==> src/rtl/secret_sm_encoder.sv <==
// Unpacks 64-bit words of two's-complement 4-bit secret coefficients and streams them
// one per cycle in the ALU's sign-magnitude form, with index, last flag and sticky error.
module secret_sm_encoder #(
  parameter int unsigned COEFFS_PER_WORD = 16,
  parameter int unsigned N               = 256,
  parameter int unsigned MAX_MAG         = 4
) (
  input  logic                           clk,
  input  logic                           rst_n,
  input  logic                           clear,
  input  logic                           in_valid,
  output logic                           in_ready,
  input  logic [4*COEFFS_PER_WORD-1:0]   in_word,
  output logic                           out_valid,
  input  logic                           out_ready,
  output logic [3:0]                     out_s,
  output logic [7:0]                     out_idx,
  output logic                           out_last,
  output logic                           err
);

  localparam int unsigned CW       = $clog2(COEFFS_PER_WORD);
  localparam logic [CW-1:0] C_LAST = CW'(COEFFS_PER_WORD - 1);
  localparam logic [7:0] IDX_LAST  = 8'(N - 1);
  localparam logic [3:0] MAG_MAX   = 4'(MAX_MAG);

  typedef enum logic {
    ST_EMPTY,
    ST_FULL
  } state_t;

  state_t                         state_q, state_d;
  logic                           rdy_en_q;
  logic [4*COEFFS_PER_WORD-1:0]   word_q;
  logic [CW-1:0]                  c_q;
  logic [CW-1:0]                  c_inc;
  logic [7:0]                     idx_q;
  logic [3:0]                     s_q;
  logic                           err_q;

  logic                           out_fire;
  logic                           last_nib;
  logic                           in_ready_c;
  logic                           load;
  logic                           advance;
  logic [3:0]                     nib;
  logic [3:0]                     neg;
  logic [3:0]                     enc_s;
  logic                           enc_bad;

  // Next-state, handshake and encoding of the nibble that will be presented next.
  always_comb begin
    state_d    = state_q;
    out_fire   = (state_q == ST_FULL) && out_ready;
    last_nib   = (c_q == C_LAST);
    c_inc      = c_q + CW'(1);
    in_ready_c = rdy_en_q && !clear && ((state_q == ST_EMPTY) || (out_fire && last_nib));
    load       = in_valid && in_ready_c;
    advance    = out_fire && !last_nib;
    nib        = load ? in_word[3:0] : word_q[{c_inc, 2'b00} +: 4];
    neg        = 4'd0 - nib;
    enc_s      = '0;
    enc_bad    = 1'b0;

    if (nib == 4'd0) begin
      enc_s = '0;
    end else if (!nib[3] && (nib <= MAG_MAX)) begin
      enc_s = {1'b0, nib[2:0]};
    end else if (nib[3] && (neg <= MAG_MAX)) begin
      enc_s = {1'b1, neg[2:0]};
    end else begin
      enc_bad = 1'b1;
    end

    if (clear) begin
      state_d = ST_EMPTY;
    end else if (load) begin
      state_d = ST_FULL;
    end else if (out_fire && last_nib) begin
      state_d = ST_EMPTY;
    end
  end

  always_ff @(posedge clk or negedge rst_n) begin
    if (!rst_n) begin
      state_q  <= ST_EMPTY;
      rdy_en_q <= 1'b0;
      word_q   <= '0;
      c_q      <= '0;
      idx_q    <= '0;
      s_q      <= '0;
      err_q    <= 1'b0;
    end else begin
      rdy_en_q <= 1'b1;
      state_q  <= state_d;
      if (clear) begin
        c_q   <= '0;
        idx_q <= '0;
        s_q   <= '0;
        err_q <= 1'b0;
      end else begin
        if (out_fire) begin
          idx_q <= (idx_q == IDX_LAST) ? 8'd0 : idx_q + 8'd1;
        end
        // err is raised on the same edge the illegal coefficient becomes visible.
        if (load) begin
          word_q <= in_word;
          c_q    <= '0;
          s_q    <= enc_s;
          err_q  <= err_q | enc_bad;
        end else if (advance) begin
          c_q    <= c_inc;
          s_q    <= enc_s;
          err_q  <= err_q | enc_bad;
        end else if (out_fire) begin
          c_q    <= '0;
          s_q    <= '0;
        end
      end
    end
  end

  assign in_ready  = in_ready_c;
  assign out_valid = (state_q == ST_FULL);
  assign out_s     = s_q;
  assign out_idx   = idx_q;
  assign out_last  = (idx_q == IDX_LAST);
  assign err       = err_q;

endmodule
==> config.mk <==
export PLATFORM = ihp-sg13g2
export DESIGN_NAME = secret_sm_encoder
export DESIGN_NICKNAME = d
export VERILOG_FILES = /design/src/rtl/secret_sm_encoder.sv
export SDC_FILE = /design/constraint.sdc
export NUM_CORES = 1
export LEC_CHECK = 0
export BUFFER_PORTS_ARGS = -buffer_cell sg13g2_buf_2
export CORE_ASPECT_RATIO = 0.5
export CORE_MARGIN = 24
export CORE_UTILIZATION = 50
export DETAILED_ROUTE_END_ITERATION = 10
export MAX_ROUTING_LAYER = Metal4
export PLACE_DENSITY = 0.75
export SETUP_SLACK_MARGIN = 0.3
export SYNTH_ARGS = -nofsm -noshare
export SYNTH_HDL_FRONTEND = slang
export SYNTH_SLANG_ARGS = --single-unit
==> constraint.sdc <==
create_clock -name clk -period 2.1 [get_ports clk]
set_clock_uncertainty 0.2 [all_clocks]
set_input_delay 0.21 -clock clk [delete_from_list [all_inputs] [get_ports clk]]
set_output_delay 0.21 -clock clk [all_outputs]
set_load 0.005 [all_outputs]
==> results by group, run 1 <==
STA
  • Slew Limit Fails: 0
  • Fmax: approximately 580 MHz
  • Endpoints failing setup: 0
  • Tcrit/Tclk final: 82.26%
  • Worst-Margin Slew: around 530 ps
  • Fin. Hold Viols: 0
  • Fin crit period: between 1500 and 2000 ps
  • Relative slew slack: between 70% and 80%
  • Hold_ws: 64.87 ps
  • Final setup TNS: 0 ps
  • RSZ-0062 raised after global routing: no
  • Max-fanout violation count: 1
  • Worst setup margin: roughly 370 ps

Setup path
  • Crit path max fanout: 7
  • CP arrival: 1700 ps
  • CP startpoint: c_q[0]$_DFFE_PN0P_
  • Kind of critical path: flop to flop
  • Crit Reg-Reg Endpoint: out_s[0]$_DFFE_PN0P_
  • Crit end category: flop
  • Worst Setup Start Kind: flop
  • Worst r2r src: c_q[0]$_DFFE_PN0P_
  • FF-to-FF setup slack: approximately 370 ps
  • R2R cell count: 9
  • Worst Path Required: between 2000 and 2500 ps

GRT
  • Grt total ovfl: 0
  • Global-route wire length before repair: roughly 25,000 µm
  • Largest net degree at the start of global routing: 17
  • Initial antenna violation count: 0
  • Gr usage total: 10.23%
  • Number of global-route vias before repair: 3,711

Floorplanning
  • Chip Height: around 130 µm
  • Die area: ~0.030 mm²
  • Starting Density: 52.07%
  • Area of the core: 0.01437 mm²
  • Well Taps: 0
  • Ports: 85
  • # rows: 22
  • Die X-Extent: 221.0 µm

Logic synthesis
  • Number of distinct library cells after synthesis: 30
  • Avg Inst Size Synth: 22.14 µm²
  • Synth top area cells: dfrbpq_1 54%, mux2_1 17%, mux4_1 6.1%
  • Share of the synthesized area in the top cell type: 54.34%
  • Gate Count Post-Synth: 338
  • Syn Std Cell Area: 0.007483 mm²
  • Synth area leader: dfrbpq_1
  • Ys Warns: 1
  • Post-synth net total: 407
  • Register bit total from synthesis: between 80 and 90
  • Post-synthesis sequential area ratio: between 50% and 60%

Power and ir drop
  • PwrDens: about 470 mW/mm²
  • Clock share of power: about 34%
  • Flop pwr share: a little over half
  • Switching Fraction: around 18%
  • Comb power frac: 13.3%
  • IR drop worst, VDD: 0.003601 V
  • NetSw: 0.0008691 W
  • Internal power: 0.004055 W
  • Leakage: 360.3 nW

Finish
  • Area of the multi-input gates: 0.003137 mm²
  • Commonest non-fill, non-tap cell in the layout: buf_2
  • Most frequent cells in the layout: 91 x buf_2, 81 x dfrbpq_1, 72 x mux2_1, 67 x dlygate4sd3_1, 34 x buf_1
  • Fillers: 519
  • Layout Nets: around 610
  • N_diodes: 0
  • Layout area overhead: 39.89%
  • Final std cell area, no fill: approximately 0.010 mm²
  • Share of cells above drive strength 1: 22.69%
  • FF/Latch Area: a little over 0.004 mm²
  • Non-filler cells, final: 551

Clocking
  • Clk sinks: 83
  • Worst skew pair latency: about 290 ps
  • CTS buffer count: 17
  • Htree depth: 4
  • CTS tree: done
  • CTS Buffer Depth: 2
  • CTS Root Cell: buf_8
  • Clock slew at reported path FFs: 30 ps

Placed design
  • Placed insts: around 450
  • Pre-CTS setup slack: 216.6 ps
  • Port bufs: 84
  • GPL Wtd Cong: 0.6294
  • Area after DPL: 0.008390 mm²
  • Post-DP HPWL: 11,840 µm

Min path
  • Worst Hold Path EP: out_idx[0]$_DFFE_PN0P_
  • Worst Hold Class: input pin to flop
  • Hold depth: 4
  • HP Start: out_ready

Route
  • Drt pass-1 iters: 4
  • Number of routed nets with antenna violations: 0
  • Final WL: 16,280 µm
  • Drt wl/cell: 29.54 µm
  • Routed vias: roughly 3,400
  • DRC: 0
  • DR iter-0 viols: 165
  • Via density: between 6 and 7

Outcome
  • Outcome: complete, but fails checks
  • Failing checks: fanout limit

Flow run
  • Max Cap Viol: 0
final cells by class:
type,count,share of cell area [%]
tie,1,0.06934
timing repair buffer,203,22.83
inverter,8,0.4160
clock buffer,17,7.159
sequential,83,38.88
clock inverter,13,0.6760
multi-input combinational,226,29.97
what timing repair did:
| item | CTS | global route |
|---|---|---|
| endpoints found under the hold margin | 70 | 0 |
| resized for setup | 7 | 9 |
| setup buffers | 2 | 7 |
| setup endpoints to repair | 37 | 5 |
| pin swaps | 2 | 4 |
| hold buffers | 67 | 0 |
flip-flops by register name, summed over array words and instances, names as in the netlist:
signal     cells
word_q        64
out_idx        8
c_q            4
out_s          4
err            1
out_valid      1
rdy_en_q       1
synthesized netlist by cell type (all sizes together):
cell and number:
and2 3, nor3 9, o21ai 10, tiehi 1, and3 1, mux2 72, a22oi 5, nor2b 7
nand3b 3, nand2 17, buf 20, and4 1, xnor2 4, nor4 1, a21o 4, inv 8
nand4 6, mux4 12, or2 8, a221oi 5, xor2 6, nand2b 7, nand3 12, nor2 22
dfrbpq 83, a21oi 11
logic make-up after synthesis:
family | synth area share [%]
AO/OA/AOI/OAI | 4.920
XOR/XNOR | 1.940
buffers and inverters | 3.831
flip-flops | 54.34
multiplexers | 23.57
other | 0.09700
AND/OR/NAND/NOR | 11.30
through the flow:
| stage | util, % | power (W) |
|---|---|---|
| 3_3_place_gp | 58.38 | 0.003123 |
| 2_1_floorplan | - | 0.002954 |
| 5_1_grt | 72.84 | 0.005072 |
| 6_report | 72.84 | 0.004925 |
| 3_5_place_dp | 58.38 | 0.003146 |
| 4_1_cts | 71.98 | 0.004909 |
how the worst max path moves through the flow:
stage | end | slack [ps] | cells past startpoint
floorplan | err$_DFFE_PN0P_ | 470 | 9
global placement | err$_DFFE_PN0P_ | 260 | 8
detailed placement | err$_DFFE_PN0P_ | 220 | 8
CTS | out_s[1]$_DFFE_PN0P_ | 330 | 9
global route | out_s[1]$_DFFE_PN0P_ | 280 | 8
finish | out_s[0]$_DFFE_PN0P_ | 370 | 9
critical path: stages, from the launching register on:
cell and delay (ps):
dfrbpq_2 210, buf_8 90, buf_4 110, mux2_1 180, mux4_1 240, nand3b_1 70, nand3_1 140, a22oi_1 150
nor2b_1 140, o21ai_1 70
layer usage:
layer,global-route usage [%],vias to the layer above,wire length [µm]
Metal5,-,-,0
Metal2,18.01,1582,8334
Metal3,11.81,141,7148
Metal4,0.3801,0,792
Metal1,-,1714,-
power groups by stage:
stage | clock [W] | sequential [W] | combinational, W
after floorplan | 0 | 0.00256 | 0.000394
after global placement | 0 | 0.00260 | 0.000522
after detailed placement | 0 | 0.00261 | 0.000540
after CTS | 0.00169 | 0.00259 | 0.000629
after global routing | 0.00175 | 0.00262 | 0.000705
final | 0.00167 | 0.00260 | 0.000656
Note: power is estimated with default switching activity, not from simulation.
==> inputs of run 2 (changes only) <==
- PLACE_DENSITY: 0.75 -> 0.78
- clock period: 2.1 -> 1.5 ns (I/O delays scaled with it)
==> run 2 against run 1 <==
Effect of this change:
- wire length increased by 43%
- highest routed layer unchanged
- the run ends with fanout limit, setup timing unresolved
- global-route usage increased by 2.7 points
- die area unchanged
- largest power group unchanged
- clock-buffer cell count unchanged
==> results by group, run 2 (synthesis gave the netlist of run 1 again) <==
Outcome
  • Outcome: complete, but fails checks
  • Failing checks: fanout limit, setup timing

STA
  • Slew Limit Fails: 0 (unchanged)
  • Fin crit period: 1945 ps (+217.1 ps)
  • Worst-Margin Slew: 264.8 ps (-263.0 ps)
  • Fmax: 514.3 MHz (-11%)
  • Relative slew slack: 89.44% (+10 points)
  • Fin. Hold Viols: 0 (unchanged)
  • Worst setup margin: -444.6 ps (-817.1 ps)
  • RSZ-0062 raised after global routing: yes
  • Endpoints failing setup: 69 (+69)
  • Tcrit/Tclk final: 129.6% (+47 points)
  • Max-fanout violation count: 1 (unchanged)

Power and ir drop
  • Leakage: 312.3 nW (-13%)
  • Total chip power: 0.007229 W (+47%)
  • PwrDens: 612.5 mW/mm² (+30%)
  • IR drop worst, VDD: 0.005586 V (+55%)

GRT
  • Global-route wire length before repair: 30,740 µm (+23%)
  • Grt total ovfl: 0 (unchanged)
  • Largest net degree at the start of global routing: 17 (unchanged)
  • Number of global-route vias before repair: 4,158 (+12%)
  • Gr usage total: 12.98% (+2.7 points)
  • Initial antenna violation count: 0 (unchanged)

Route
  • DRC: 0 (unchanged)
  • Routed Metal3 length: 9326 µm (+30%)
  • Drt pass-1 iters: 4 (unchanged)
  • Final WL: 23,200 µm (+43%)
  • Number of routed nets with antenna violations: 0 (unchanged)
  • Routed vias: 4,130 (+20%)
  • WL Metal4: 2552 µm (+220%)
  • DR iter-0 viols: 381 (+130%)
  • Via density: 6.629 (+6.3%)
  • Drt wl/cell: 37.23 µm (+26%)
  • Routed Metal2 length: 11,320 µm (+36%)

Floorplanning
  • Chip Height: 134.5 µm (unchanged)
  • Die X-Extent: 221.0 µm (unchanged)
  • Well Taps: 0 (unchanged)
  • Ports: 85 (unchanged)
  • # rows: 22 (unchanged)
  • Starting Density: 52.07% (unchanged)
  • Area of the core: 0.01437 mm² (unchanged)
  • Die area: 0.02973 mm² (unchanged)

Clocking
  • CTS Buffer Depth: 2 (unchanged)
  • Worst skew pair latency: 300 ps (about the same)
  • Htree depth: 4 (unchanged)
  • CTS Root Cell: buf_8
  • Clock slew at reported path FFs: 30 ps (about the same)
  • CTS buffer count: 17 (unchanged)
  • Clk sinks: 83 (unchanged)
  • CTS tree: done

Finish
  • Fillers: 421 (-19%)
  • Most frequent cells in the layout: 99 x buf_2, 73 x buf_1, 72 x mux2_1, 72 x dfrbpq_1, 65 x dlygate4sd3_1
  • Layout Nets: 681 (+12%)
  • Layout area overhead: 57.74%
  • N_diodes: 0 (unchanged)
  • Share of cells above drive strength 1: 30.02% (+7.3 points)
  • Most flops, register: word_q
  • Commonest non-fill, non-tap cell in the layout: buf_2
  • Final std cell area, no fill: 0.01180 mm² (+13%)
  • Max reg flops: 64 (unchanged)

Setup path
  • Crit end category: flop
  • Crit path max fanout: 5 (-2)
  • R2R cell count: 11 (+2)
  • Worst Path Required: 1470 ps (-600 ps)
  • Worst r2r src: c_q[0]$_DFFE_PN0P_
  • Crit Reg-Reg Endpoint: out_s[0]$_DFFE_PN0P_
  • Worst Setup Start Kind: flop
  • Kind of critical path: flop to flop
  • CP arrival: 1910 ps (+210 ps)
  • FF-to-FF setup slack: -440 ps (-820 ps)

Placed design
  • Port bufs: 84 (unchanged)
  • GPL Wtd Cong: 0.6361 (+1.1%)
  • Post-DP HPWL: 11,960 µm (+1.0%)
  • Area after DPL: 0.008811 mm² (+5.0%)

Flow run
  • Max Cap Viol: 0 (unchanged)

Min path
  • Worst Hold Path EP: out_s[2]$_DFFE_PN0P_
  • HP Start: out_ready
  • Hold depth: 5 (+1)
  • Worst Hold Class: input pin to flop
[run 2: cell types whose count changed in the layout (fill, tap and decap cells not counted), sizes merged]
cell         before  now
buf             153  226
dlygate4sd3      67   65
dlygate4sd2       0    1
[run 2: power breakdown]
part           switching (W)  total [W]  internal (W)
Sequential          0.000180    0.00366       0.00348
Clock               0.000775    0.00240       0.00162
Combinational       0.000468    0.00117      0.000703
Total                0.00142    0.00723       0.00581
[run 2: layout make-up]
class                   instances  area (µm²)  share of cell area, %
clock buffers                  17       749.3                  6.349
clock inverters                13       70.76                 0.5995
inverters                       8       50.80                 0.4304
multi-input cells             226        3224                  27.32
flip-flops and latches         83        4086                  34.62
tie cells                       1       7.258                0.06149
repair buffers                275        3614                  30.62
[run 2: critical path, stage by stage (launching register included)]
cell	delay [ps]
dfrbpq_2	230
nand4_1	200
buf_2	140
o21ai_1	90
buf_2	130
nand2_2	90
buf_8	110
a221oi_1	190
buf_2	150
a21oi_2	50
nor2b_1	110
o21ai_1	120
[run 2: per-layer routing]
metal	track usage (%)	share of wire [%]	vias to the layer above
Metal1	-	-	1860
Metal2	23.44	49	1972
Metal3	14.14	40	298
Metal4	0.9881	11	0
Metal5	-	0	-
[run 2: per-stage QoR]
step                      instances  hold WS [ps]  setup TNS (ps)  setup WS [ps]  utilization, %
after floorplan                 338         47.01          -237.5         -86.12               -
after global placement          485         78.11           -5054         -122.8           61.31
after detailed placement        485         84.53           -4295         -141.9           61.31
after CTS                       595         12.54          -402.8         -96.91           79.60
after global routing            623         25.74           -7022         -491.0           82.13
final                           623         22.32           -3098         -444.6           82.13
[run 2: timing repair]
item | 4_1_cts | 5_1_grt
hold buffers | 66 | 0
endpoints found under the setup margin | 78 | 79
endpoints found under the hold margin | 69 | 0
setup buffers | 14 | 28
resized for setup | 64 | 31
pin swaps | 14 | 22
gates cloned | 0 | 0
[run 2: how the worst max path moves through the flow]
stage                                  start                     end  cells after the start
final                     c_q[0]$_DFFE_PN0P_    out_s[0]$_DFFE_PN0P_                     11
after global routing      c_q[0]$_DFFE_PN0P_    out_s[0]$_DFFE_PN0P_                      9
after CTS                 c_q[0]$_DFFE_PN0P_    out_s[0]$_DFFE_PN0P_                      8
after detailed placement  c_q[0]$_DFFE_PN0P_    out_s[0]$_DFFE_PN0P_                      8
after global placement    c_q[0]$_DFFE_PN0P_  word_q[15]$_DFFE_PN0P_                      8
after floorplan           c_q[0]$_DFFE_PN0P_         err$_DFFE_PN0P_                      9
==> inputs of run 3 (changes only) <==
==> constraint.sdc (replaced) <==
create_clock -name clk -period 1.5 [get_ports clk]
set_clock_uncertainty 0.2 [all_clocks]
set_input_delay 0.075 -clock clk [delete_from_list [all_inputs] [get_ports clk]]
set_output_delay 0.075 -clock clk [all_outputs]
set_load 0.005 [all_outputs]
==> run 3 against run 2 <==
Effect of this change:
- the flow still finishes with violations (fanout limit, setup timing)
- wire length rose by 1.6%
- global-route usage rose by 0.19 points
- core utilization fell by 0.62 points
- clock-buffer cell count did not move
- maximum frequency rose by 7.8%
- cell count fell by 2.6%
- critical endpoint is now err$_DFFE_PN0P_
- largest cell class unchanged
==> results by group, run 3 (synthesis gave the netlist of run 1 again) <==
STA
  • Worst setup margin: -303.9 ps (+140.6 ps)
  • Slew Limit Fails: 0 (unchanged)
  • Worst-Margin Slew: 268.2 ps (+3.363 ps)
  • Fmax: 554.3 MHz (+7.8%)
  • Fin. Hold Viols: 0 (unchanged)
  • Tcrit/Tclk final: 120.3% (-9.4 points)
  • Fin crit period: 1804 ps (-140.6 ps)
  • Endpoints failing setup: 65 (-5.8%)
  • Relative slew slack: 89.30% (-0.13 points)
  • Max-fanout violation count: 1 (unchanged)
  • RSZ-0062 raised after global routing: yes

Power and ir drop
  • NetSw: 0.001449 W (+1.8%)
  • Leakage: 320.5 nW (+2.6%)
  • Comb power frac: 16.1% (about the same)
  • Flop pwr share: 50.7% (about the same)
  • IR drop worst, VDD: 0.006044 V (+8.2%)
  • Clock share of power: 33.2% (about the same)
  • Internal power: 0.005797 W (-0.14%)
  • PwrDens: 618.7 mW/mm² (+1.0%)
  • Switching Fraction: 20.00% (+0.31 points)

Finish
  • Layout Nets: 665 (-2.3%)
  • Max reg flops: 64 (unchanged)
  • Post-layout util: 81.52% (-0.62 points)
  • FF/Latch Area: 0.004077 mm² (-0.22%)
  • Area of the multi-input gates: 0.003224 mm² (unchanged)
  • Layout area overhead: 56.55%
  • Share of cells above drive strength 1: 29.98% (-0.033 points)
  • N_diodes: 0 (unchanged)
  • Fillers: 405 (-3.8%)
  • Most frequent cells in the layout: 103 x buf_2, 77 x dfrbpq_1, 72 x mux2_1, 68 x dlygate4sd3_1, 54 x buf_1
  • Commonest non-fill, non-tap cell in the layout: buf_2
  • Most flops, register: word_q

Setup path
  • R2R cell count: 10 (-1)
  • Worst Path Required: 1470 ps (about the same)
  • Worst Setup Start Kind: flop
  • Worst r2r src: c_q[0]$_DFFE_PN0P_
  • FF-to-FF setup slack: -300 ps (+140 ps)
  • Crit end category: flop
  • CP arrival: 1770 ps (-140 ps)
  • Crit path max fanout: 7 (+2)
  • Kind of critical path: flop to flop
  • Crit Reg-Reg Endpoint: err$_DFFE_PN0P_

Route
  • DR iter-0 viols: 428 (+12%)
  • Number of routed nets with antenna violations: 0 (unchanged)
  • DRC: 0 (unchanged)
  • Drt wl/cell: 38.82 µm (+4.3%)
  • Routed vias: 4,184 (+1.3%)
  • Final WL: 23,560 µm (+1.6%)
  • Via density: 6.893 (+4.0%)
  • Drt pass-1 iters: 5 (+1)

Clocking
  • Worst skew pair latency: 300 ps (about the same)
  • CTS buffer count: 17 (unchanged)
  • CTS Buffer Depth: 2 (unchanged)
  • Clock slew at reported path FFs: 30 ps (about the same)
  • CTS tree: done
  • Clk sinks: 83 (unchanged)
  • Htree depth: 4 (unchanged)
  • CTS Root Cell: buf_8

Min path
  • HP Start: clear
  • Worst Hold Path EP: out_idx[3]$_DFFE_PN0P_
  • Hold depth: 4 (-1)
  • Worst Hold Class: input pin to flop

Floorplanning
  • Ports: 85 (unchanged)
  • Area of the core: 0.01437 mm² (unchanged)
  • Starting Density: 52.07% (unchanged)
  • Die area: 0.02973 mm² (unchanged)
  • # rows: 22 (unchanged)
  • Die X-Extent: 221.0 µm (unchanged)
  • Chip Height: 134.5 µm (unchanged)
  • Well Taps: 0 (unchanged)

GRT
  • Global-route wire length before repair: 31,130 µm (+1.3%)
  • Initial antenna violation count: 0 (unchanged)
  • Number of global-route vias before repair: 4,136 (-0.53%)
  • Grt total ovfl: 0 (unchanged)
  • Largest net degree at the start of global routing: 17 (unchanged)
  • Gr usage total: 13.17% (+0.19 points)

Outcome
  • Outcome: complete, but fails checks
  • Failing checks: fanout limit, setup timing

Placed design
  • Pre-CTS setup slack: -107.5 ps (+34.40 ps)
  • Port bufs: 84 (unchanged)
  • Post-DP HPWL: 11,860 µm (-0.85%)
  • GPL Wtd Cong: 0.6514 (+2.4%)

Flow run
  • Max Cap Viol: 0 (unchanged)
run 3: cell type report:
type,count,share of cell area [%]
clock buffer,17,6.397
timing repair buffer,259,30.16
tie,1,0.06196
multi-input combinational,226,27.52
clock inverter,13,0.6041
sequential,83,34.80
inverter,8,0.4492
run 3: power by group through the flow:
stage | Clock [W] | Sequential [W] | Combinational (W)
finish | 0.00240 | 0.00367 | 0.00117
global route | 0.00249 | 0.00370 | 0.00122
CTS | 0.00237 | 0.00364 | 0.000982
detailed placement | 0 | 0.00366 | 0.000794
global placement | 0 | 0.00367 | 0.000775
floorplan | 0 | 0.00359 | 0.000578
run 3: repair_timing:
| item | CTS | global route |
|---|---|---|
| setup buffers | 18 | 7 |
| pin swaps | 13 | 22 |
| resized for setup | 54 | 40 |
| hold endpoints to repair | 85 | 4 |
| endpoints found under the setup margin | 77 | 81 |
| hold buffers | 68 | 1 |
run 3: per-stage QoR:
step	hold WS, ps	TNS (ps)	cell area (µm²)	cells	total power, W
final	70.31	-3548	11710	607	0.007247
after global routing	67.63	-7444	11710	607	0.007409
after CTS	-143.5	-451.0	11350	599	0.006990
after detailed placement	64.66	-2120	8811	483	0.004452
after global placement	63.24	-2165	8811	483	0.004441
after floorplan	-27.99	-237.5	7746	338	0.004164
run 3: worst max-delay path by stage:
stage                             from                   end  slack [ps]  cells after the start
detailed placement  c_q[0]$_DFFE_PN0P_  out_s[1]$_DFFE_PN0P_        -110                      8
global placement    c_q[3]$_DFFE_PN0P_  out_s[1]$_DFFE_PN0P_         -80                      9
CTS                 c_q[1]$_DFFE_PN0P_  out_s[1]$_DFFE_PN0P_        -100                      9
finish              c_q[0]$_DFFE_PN0P_       err$_DFFE_PN0P_        -300                     10
floorplan           c_q[0]$_DFFE_PN0P_       err$_DFFE_PN0P_         -90                      9
global route        c_q[1]$_DFFE_PN0P_       err$_DFFE_PN0P_        -360                      8
run 3: per-layer routing:
metal | routed length, µm | GRT usage (%) | share of wire, %
Metal4 | 2545 | 1.064 | 11
Metal3 | 9403 | 13.87 | 40
Metal5 | 0 | - | 0
Metal2 | 11610 | 24.37 | 49
run 3: worst max-delay path, stage by stage, from the launching register on:
cell and delay (ps):
dfrbpq_2 240, buf_8 110, mux2_1 190, mux4_1 230, nand3b_1 120, nand4_1 160
buf_2 130, buf_1 80, nand2_1 40, nand3_1 110, nand3_1 70
